===== src/rtl/uart_pkg.sv =====
// Shared UART definitions: FSM state encodings, parity codes and tick counter width.
// Used by both the receiver and the transmitter FSMs.
package uart_pkg;

  // Default oversampling ratio of the shared baud generator.
  localparam int unsigned UART_OVERSAMPLE = 16;
  localparam int unsigned TICK_W          = $clog2(UART_OVERSAMPLE);

  // Parity configuration codes; 2'b11 also means no parity.
  localparam logic [1:0] PAR_NONE = 2'b00;
  localparam logic [1:0] PAR_ODD  = 2'b01;
  localparam logic [1:0] PAR_EVEN = 2'b10;

  typedef enum logic [2:0] {
    StIdle,
    StStart,
    StData,
    StParity,
    StStop,
    StWaitHigh
  } uart_state_e;

  // True when the code selects odd or even parity.
  function automatic logic parity_enabled(input logic [1:0] par);
    return (par == PAR_ODD) || (par == PAR_EVEN);
  endfunction

endpackage


===== src/rtl/uart_rx_sync.sv =====
// Multi-flop synchronizer for the asynchronous rx line; resets to the idle (high) level.
module uart_rx_sync #(
  parameter int unsigned SYNC_STAGES = 2
) (
  input  logic clk_i,
  input  logic rst_ni,
  input  logic d_i,
  output logic q_o
);

  logic [SYNC_STAGES-1:0] sync_q;

  // Shift the line through the flop chain; reset to 1 so idle is not seen as a start bit.
  always_ff @(posedge clk_i or negedge rst_ni) begin
    if (!rst_ni) begin
      sync_q <= '1;
    end else begin
      sync_q <= {sync_q[SYNC_STAGES-2:0], d_i};
    end
  end

  assign q_o = sync_q[SYNC_STAGES-1];

endmodule


===== src/rtl/receiver_fsm.sv =====
// UART receiver: oversamples rx, deframes LSB-first, checks parity and stop bits and
// pulses rx_done_o with the received word and error flags.
// Optional break detection is enabled by defining UART_RX_BREAK_DETECT_EN.
module receiver_fsm
  import uart_pkg::*;
#(
  parameter int unsigned OVERSAMPLE  = UART_OVERSAMPLE,
  parameter int unsigned SYNC_STAGES = 2
) (
  input  logic       clk_i,
  input  logic       rst_ni,
  input  logic       sam_tick_i,
  input  logic       rx_i,
  input  logic [1:0] parity_i,
  input  logic       stop_bit_i,
  input  logic       bits_num_i,
  output logic [7:0] data_out_o,
  output logic       rx_done_o,
  output logic       parity_err_o,
  output logic       frame_err_o,
  output logic       break_det_o
);

  localparam int unsigned TickW = $clog2(OVERSAMPLE);
  localparam logic [TickW-1:0] MidTick = TickW'(OVERSAMPLE / 2 - 1);
  localparam logic [TickW-1:0] EndTick = TickW'(OVERSAMPLE - 1);

  uart_state_e      state_q, state_d;
  logic [TickW-1:0] tick_cnt_q, tick_cnt_d;
  logic [2:0]       bit_cnt_q, bit_cnt_d;
  logic [7:0]       shift_q, shift_d;
  logic [1:0]       par_cfg_q, par_cfg_d;
  logic             stop2_q, stop2_d;
  logic             bits8_q, bits8_d;
  logic             par_bit_q, par_bit_d;
  logic             par_err_q, par_err_d;

  logic [7:0] data_out_q, data_out_d;
  logic       rx_done_q, rx_done_d;
  logic       parity_err_q, parity_err_d;
  logic       frame_err_q, frame_err_d;
  logic       break_det_q, break_det_d;

  logic       rx_s;
  logic [7:0] rx_word;
  logic [2:0] last_bit;
  logic       par_en;
  logic       par_exp;
  logic       frame_end;
  logic       end_ferr;
  logic       brk_cand;
  logic       end_brk;

  uart_rx_sync #(
    .SYNC_STAGES(SYNC_STAGES)
  ) u_rx_sync (
    .clk_i (clk_i),
    .rst_ni(rst_ni),
    .d_i   (rx_i),
    .q_o   (rx_s)
  );

  // Bits enter at the MSB, so a 7-bit frame ends up one position high and is realigned here.
  assign rx_word  = bits8_q ? shift_q : {1'b0, shift_q[7:1]};
  assign last_bit = bits8_q ? 3'd7 : 3'd6;
  assign par_en   = parity_enabled(par_cfg_q);
  assign par_exp  = (par_cfg_q == PAR_EVEN) ? ^rx_word : ~(^rx_word);

`ifdef UART_RX_BREAK_DETECT_EN
  assign end_brk = brk_cand;
`else
  logic unused_brk;
  assign unused_brk = brk_cand;
  assign end_brk    = 1'b0;
`endif

  // State and frame datapath registers.
  always_ff @(posedge clk_i or negedge rst_ni) begin
    if (!rst_ni) begin
      state_q    <= StIdle;
      tick_cnt_q <= '0;
      bit_cnt_q  <= '0;
      shift_q    <= '0;
      par_cfg_q  <= PAR_NONE;
      stop2_q    <= 1'b0;
      bits8_q    <= 1'b0;
      par_bit_q  <= 1'b0;
      par_err_q  <= 1'b0;
    end else begin
      state_q    <= state_d;
      tick_cnt_q <= tick_cnt_d;
      bit_cnt_q  <= bit_cnt_d;
      shift_q    <= shift_d;
      par_cfg_q  <= par_cfg_d;
      stop2_q    <= stop2_d;
      bits8_q    <= bits8_d;
      par_bit_q  <= par_bit_d;
      par_err_q  <= par_err_d;
    end
  end

  // Next-state logic: tick counting, mid-bit sampling and frame-end detection.
  always_comb begin
    state_d    = state_q;
    tick_cnt_d = tick_cnt_q;
    bit_cnt_d  = bit_cnt_q;
    shift_d    = shift_q;
    par_cfg_d  = par_cfg_q;
    stop2_d    = stop2_q;
    bits8_d    = bits8_q;
    par_bit_d  = par_bit_q;
    par_err_d  = par_err_q;
    frame_end  = 1'b0;
    end_ferr   = 1'b0;
    brk_cand   = 1'b0;

    unique case (state_q)
      StIdle: begin
        if (!rx_s) begin
          state_d    = StStart;
          tick_cnt_d = '0;
        end
      end

      StStart: begin
        if (sam_tick_i) begin
          if (tick_cnt_q == MidTick) begin
            tick_cnt_d = '0;
            if (!rx_s) begin
              // Start bit confirmed: freeze the frame format for this frame.
              par_cfg_d = parity_i;
              stop2_d   = stop_bit_i;
              bits8_d   = bits_num_i;
              bit_cnt_d = '0;
              par_bit_d = 1'b0;
              par_err_d = 1'b0;
              state_d   = StData;
            end else begin
              state_d = StIdle;
            end
          end else begin
            tick_cnt_d = tick_cnt_q + TickW'(1);
          end
        end
      end

      StData: begin
        if (sam_tick_i) begin
          if (tick_cnt_q == EndTick) begin
            tick_cnt_d = '0;
            shift_d    = {rx_s, shift_q[7:1]};
            if (bit_cnt_q == last_bit) begin
              bit_cnt_d = '0;
              state_d   = par_en ? StParity : StStop;
            end else begin
              bit_cnt_d = bit_cnt_q + 3'd1;
            end
          end else begin
            tick_cnt_d = tick_cnt_q + TickW'(1);
          end
        end
      end

      StParity: begin
        if (sam_tick_i) begin
          if (tick_cnt_q == EndTick) begin
            tick_cnt_d = '0;
            par_bit_d  = rx_s;
            par_err_d  = rx_s ^ par_exp;
            state_d    = StStop;
          end else begin
            tick_cnt_d = tick_cnt_q + TickW'(1);
          end
        end
      end

      StStop: begin
        if (sam_tick_i) begin
          if (tick_cnt_q == EndTick) begin
            tick_cnt_d = '0;
            if (!rx_s) begin
              frame_end = 1'b1;
              end_ferr  = 1'b1;
              // Break: all-zero data, zero parity bit and a low first stop bit.
              brk_cand  = (bit_cnt_q == 3'd0) && (rx_word == 8'h00) && (!par_en || !par_bit_q);
              state_d   = StWaitHigh;
            end else if (stop2_q && (bit_cnt_q == 3'd0)) begin
              bit_cnt_d = 3'd1;
            end else begin
              frame_end = 1'b1;
              state_d   = StIdle;
            end
          end else begin
            tick_cnt_d = tick_cnt_q + TickW'(1);
          end
        end
      end

      StWaitHigh: begin
        // A line held low must go idle before another start bit is accepted.
        if (rx_s) begin
          state_d = StIdle;
        end
      end

      default: begin
        state_d = StIdle;
      end
    endcase
  end

  // Output next-state: results update only on the clock that ends a frame.
  always_comb begin
    rx_done_d    = frame_end;
    break_det_d  = frame_end & end_brk;
    data_out_d   = data_out_q;
    parity_err_d = parity_err_q;
    frame_err_d  = frame_err_q;
    if (frame_end) begin
      data_out_d   = end_brk ? 8'h00 : rx_word;
      parity_err_d = par_err_q;
      frame_err_d  = end_ferr;
    end
  end

  // Output registers; rx_done and break_det are single-cycle pulses.
  always_ff @(posedge clk_i or negedge rst_ni) begin
    if (!rst_ni) begin
      data_out_q   <= '0;
      rx_done_q    <= 1'b0;
      parity_err_q <= 1'b0;
      frame_err_q  <= 1'b0;
      break_det_q  <= 1'b0;
    end else begin
      data_out_q   <= data_out_d;
      rx_done_q    <= rx_done_d;
      parity_err_q <= parity_err_d;
      frame_err_q  <= frame_err_d;
      break_det_q  <= break_det_d;
    end
  end

  assign data_out_o   = data_out_q;
  assign rx_done_o    = rx_done_q;
  assign parity_err_o = parity_err_q;
  assign frame_err_o  = frame_err_q;
  assign break_det_o  = break_det_q;

endmodule


===== config.mk =====
export PLATFORM = asap7
export DESIGN_NAME = receiver_fsm
export DESIGN_NICKNAME = d
export VERILOG_FILES = /design/src/rtl/uart_pkg.sv /design/src/rtl/uart_rx_sync.sv /design/src/rtl/receiver_fsm.sv
export SDC_FILE = /design/constraint.sdc
export NUM_CORES = 1
export LEC_CHECK = 0
export ABC_AREA = 0
export BUFFER_PORTS_ARGS = -buffer_cell BUFx2_ASAP7_75t_R
export CAP_MARGIN = 15
export CORE_ASPECT_RATIO = 1.25
export CORE_MARGIN = 1.5
export CORE_UTILIZATION = 34
export CORNER = BC
export CTS_BUF_LIST = BUFx8_ASAP7_75t_R
export CTS_CLUSTER_DIAMETER = 20
export DETAILED_ROUTE_END_ITERATION = 6
export PLACE_DENSITY = 0.57
export SLEW_MARGIN = 20
export SYNTH_ARGS = -nofsm -noshare
export SYNTH_HDL_FRONTEND = slang
export SYNTH_SLANG_ARGS = --single-unit

===== constraint.sdc =====
# times in ps, capacitances in fF
create_clock -name clk_i -period 480 [get_ports clk_i]
set_clock_uncertainty 10 [all_clocks]
set_input_delay 144 -clock clk_i [delete_from_list [all_inputs] [get_ports clk_i]]
set_output_delay 144 -clock clk_i [all_outputs]
set_load 5 [all_outputs]

==> results_dict.tcl <==
set metrics [dict create \
    synth-seq-cells 36 \
    cts_setup_buffers 0 \
    leakage_uw 0.0189 \
    cts-buffers-inserted 5 \
    latest_clock_arrival_within_the_worst_skew_pair_ps 36 \
    nFillCells 490 \
    num-nets-final 284 \
    clock_tree.root_cell "BUFx8_ASAP7_75t_R" \
    die_y_um 13.7 \
    dr.first_iter.drc_count 60 \
    m4RoutedLength_um 27 \
    post_route_cells_drive_above_1_share 0.290 \
    ys_warn_count 1 \
    antenna_left 0 \
    dp.cells 347 \
    wirelength_um 565 \
    post_cts.resized_instances 0 \
    transition_at_the_pin_with_the_smallest_max_transition_slack_ps 118 \
    core_region_area_sq_um 89.8 \
    vdd_drop_max_mv 2.40 \
    synthToLayoutAreaGrowth_pct 16.2 \
    postLayoutCellArea_sq_um 36.4 \
    finalWorstPathRequiredPeriod_ps 292 \
    critical_path_required_ps 491 \
    synth.distinct_cells 30 \
    worst_slack_ps 188 \
    end_kind "register" \
    worst_ep_arrival_time_ps 303 \
    worstSetupPathType "input port to register" \
    io_pins 20 \
    clock.fmax_mhz 3430 \
    ff_latch_area_sq_um 13.6 \
    drt_pass1_iterations 3 \
    critPathSlowestCell "AND3x1_ASAP7_75t_R" \
    worst_path_dominant_cell_family "simple AND/OR/NAND/NOR gates" \
    tns_ps 0 \
    crit_path_max_incr_delay_ps 43 \
    pre_cts_slack_ps 151 \
    grt_start_max_net_pins 37 \
    cts-hold-fix-buffers 0 \
    die-area_sq_um 159 \
    multi_input_comb_area_sq_um 15.2 \
    clk_pin_slew_worst_setup_hold_paths_ps 11 \
    gp_congestion 0.553 \
    cts_htree_levels 2 \
    power_density_nw_per_um2 11100 \
    finalCritPeriodShare 0.608 \
    timing_hold_violations_final 0 \
    first_global_vias 1977 \
    non_filler_cells_final 354 \
    critPathLaunchType "input port" \
    syn_area_per_cell_sq_um 0.138 \
    antenna_cells 0 \
    route.layer.m2.wl_um 227 \
    crit_path_cell_trace "BUFx2 -> INVx1 -> NOR2x1 -> AND3x1 -> INVx1 -> OR3x1 -> OAI21x1" \
    critical_path.n_buffers_inverters 3 \
    m3_wirelength_um 291 \
    layout.cells.most_common_list "DFFASRHQNx1_ASAP7_75t_R (36), TIEHIx1_ASAP7_75t_R (36), INVx1_ASAP7_75t_R (33)" \
    place.detailed.hpwl_um 405 \
    crit_top_cell "INVx1_ASAP7_75t_R" \
    synth_area_sq_um 31.3 \
    timing.final.setup_violations 0 \
    critical_path.max_fanout 12 \
    tritoncts_clock_tree "built" \
    timing.hold.worst.class "register to register" \
    grt_setup_unrepaired "no" \
    die-width_um 11.6 \
    slew_violations 0 \
    std_cell_rows 39 \
    global_route.usage.total 0.0456 \
    routedWlPerCell_um 1.60 \
    max_cap_violations 0 \
    placement.io_buffers 18 \
    placedInstanceArea_sq_um 35.4 \
    initial_utilization 0.349 \
    clock_sink_count 36 \
    globalRoute.totalOverflow 0 \
    grt_pass1_wl_um 938 \
    status "complete, no violations" \
    seq_area_frac_synth 0.435 \
    num_vias 2067 \
    route.detailed.drc 0 \
    cell_count_after_synthesis 227 \
    ctsLongestPathBuffers 2 \
    via_per_inst 5.84 \
    slew_headroom 0.631 \
]
==> cell type report <==
class / instances / area share
Sequential cell: 36 / 0.375
Tap cell: 78 / 0.0625
Tie cell: 37 / 0.0444
Clock inverter: 2 / 0.00280
Timing Repair Buffer: 18 / 0.0360
Clock buffer: 5 / 0.0240
Multi-Input combinational cell: 146 / 0.417
Inverter: 32 / 0.0384
==> worst paths after layout <==
path / startpoint / end / slack [ps] / depth (start not counted)
max: sam_tick_i / data_out_o[7]$_DFFE_PN0P_ / 188 / 7
min: u_rx_sync.sync_q[0]$_DFF_PN1_ / u_rx_sync.sync_q[1]$_DFF_PN1_ / 21 / 1
max reg2reg: state_q[1]$_DFFE_PN0P_ / state_q[0]$_DFFE_PN0P_ / 201 / 6
min reg2reg: u_rx_sync.sync_q[0]$_DFF_PN1_ / u_rx_sync.sync_q[1]$_DFF_PN1_ / 21 / 1
max in group asynchronous: rst_ni / u_rx_sync.sync_q[1]$_DFF_PN1_ / 290 / 1
min in group asynchronous: rst_ni / data_out_o[2]$_DFFE_PN0P_ / 119 / 1
==> worst register-to-register path: stages, from the launching register on <==
cell and delay [ps]:
DFFASRHQNx1_ASAP7_75t_R 79, INVx1_ASAP7_75t_R 40, OA211x2_ASAP7_75t_R 44, OR3x1_ASAP7_75t_R 24
AOI211x1_ASAP7_75t_R 29, OA211x2_ASAP7_75t_R 25, AO21x2_ASAP7_75t_R 15
==> cell usage after synthesis <==
cell                     number  area [sq um]
AND2x2_ASAP7_75t_R            8         0.700
AND3x1_ASAP7_75t_R            5         0.437
AND4x1_ASAP7_75t_R            4         0.408
AO21x1_ASAP7_75t_R           19          1.66
AO21x2_ASAP7_75t_R            1         0.102
AO221x1_ASAP7_75t_R           1         0.146
AO22x1_ASAP7_75t_R            1         0.131
AO31x2_ASAP7_75t_R            1         0.233
AO32x1_ASAP7_75t_R            3         0.350
AOI211x1_ASAP7_75t_R          2         0.350
AOI21x1_ASAP7_75t_R           3         0.350
BUFx2_ASAP7_75t_R             8         0.583
BUFx6f_ASAP7_75t_R            3         0.437
DFFASRHQNx1_ASAP7_75t_R      36          13.6
INVx1_ASAP7_75t_R            32          1.40
NAND2x1_ASAP7_75t_R          30          2.62
NAND3x1_ASAP7_75t_R           1         0.160
NOR2x1_ASAP7_75t_R            9         0.787
OA211x2_ASAP7_75t_R          13          1.52
OA21x2_ASAP7_75t_R           19          1.94
OAI21x1_ASAP7_75t_R           2         0.233
OR2x2_ASAP7_75t_R             3         0.262
OR3x1_ASAP7_75t_R             5         0.437
OR4x1_ASAP7_75t_R             3         0.306
OR5x1_ASAP7_75t_R             1         0.117
TIEHIx1_ASAP7_75t_R           1        0.0437
TIELOx1_ASAP7_75t_R           1        0.0437
XNOR2x2_ASAP7_75t_R           9          1.44
XOR2x1_ASAP7_75t_R            1         0.175
XOR2x2_ASAP7_75t_R            2         0.321
==> logic make-up after synthesis <==
kind of cell	Yosys count	share of synthesized area
AND/OR/NAND/NOR	69	0.199
AO/OA/AOI/OAI	65	0.224
buffers and inverters	43	0.0772
flip-flops	36	0.435
XOR/XNOR	12	0.0619
other	2	0.00279
==> sequential cells by signal, indices dropped and copies added, names as in the netlist <==
name              count
data_out_o            8
shift_q               8
tick_cnt_q            4
bit_cnt_q             3
state_q               3
par_cfg_q             2
u_rx_sync.sync_q      2
bits8_q               1
frame_err_o           1
par_err_q             1
parity_err_o          1
rx_done_o             1
stop2_q               1
==> routing by layer <==
layer	up-vias	part of all wire	global-route usage
M7	-	0	0
M6	0	0	0
M5	0	0.032	0.0204
M4	17	0.048	0.0130
M3	69	0.52	0.0947
M2	1170	0.40	0.0939
M1	811	-	-
==> power breakdown <==
part | internal [uW] | leakage (uW) | switching (uW)
Clock | 48.3 | 0.000810 | 38.5
Sequential | 108 | 0.00391 | 39.0
Combinational | 89.3 | 0.0142 | 82.8
Total | 245 | 0.0189 | 160
==> metrics by stage <==
| stage | hold slack [ps] | util | power [uW] |
|---|---|---|---|
| finish | 21.3 | 0.405 | 405 |
| CTS | 21.5 | 0.405 | 408 |
| global route | 22.1 | 0.405 | 424 |
| global placement | 21.4 | 0.395 | 320 |
| floorplan | 20.8 | - | 305 |
| detailed placement | 21.3 | 0.395 | 320 |
Power figures use the tool's default switching activity.
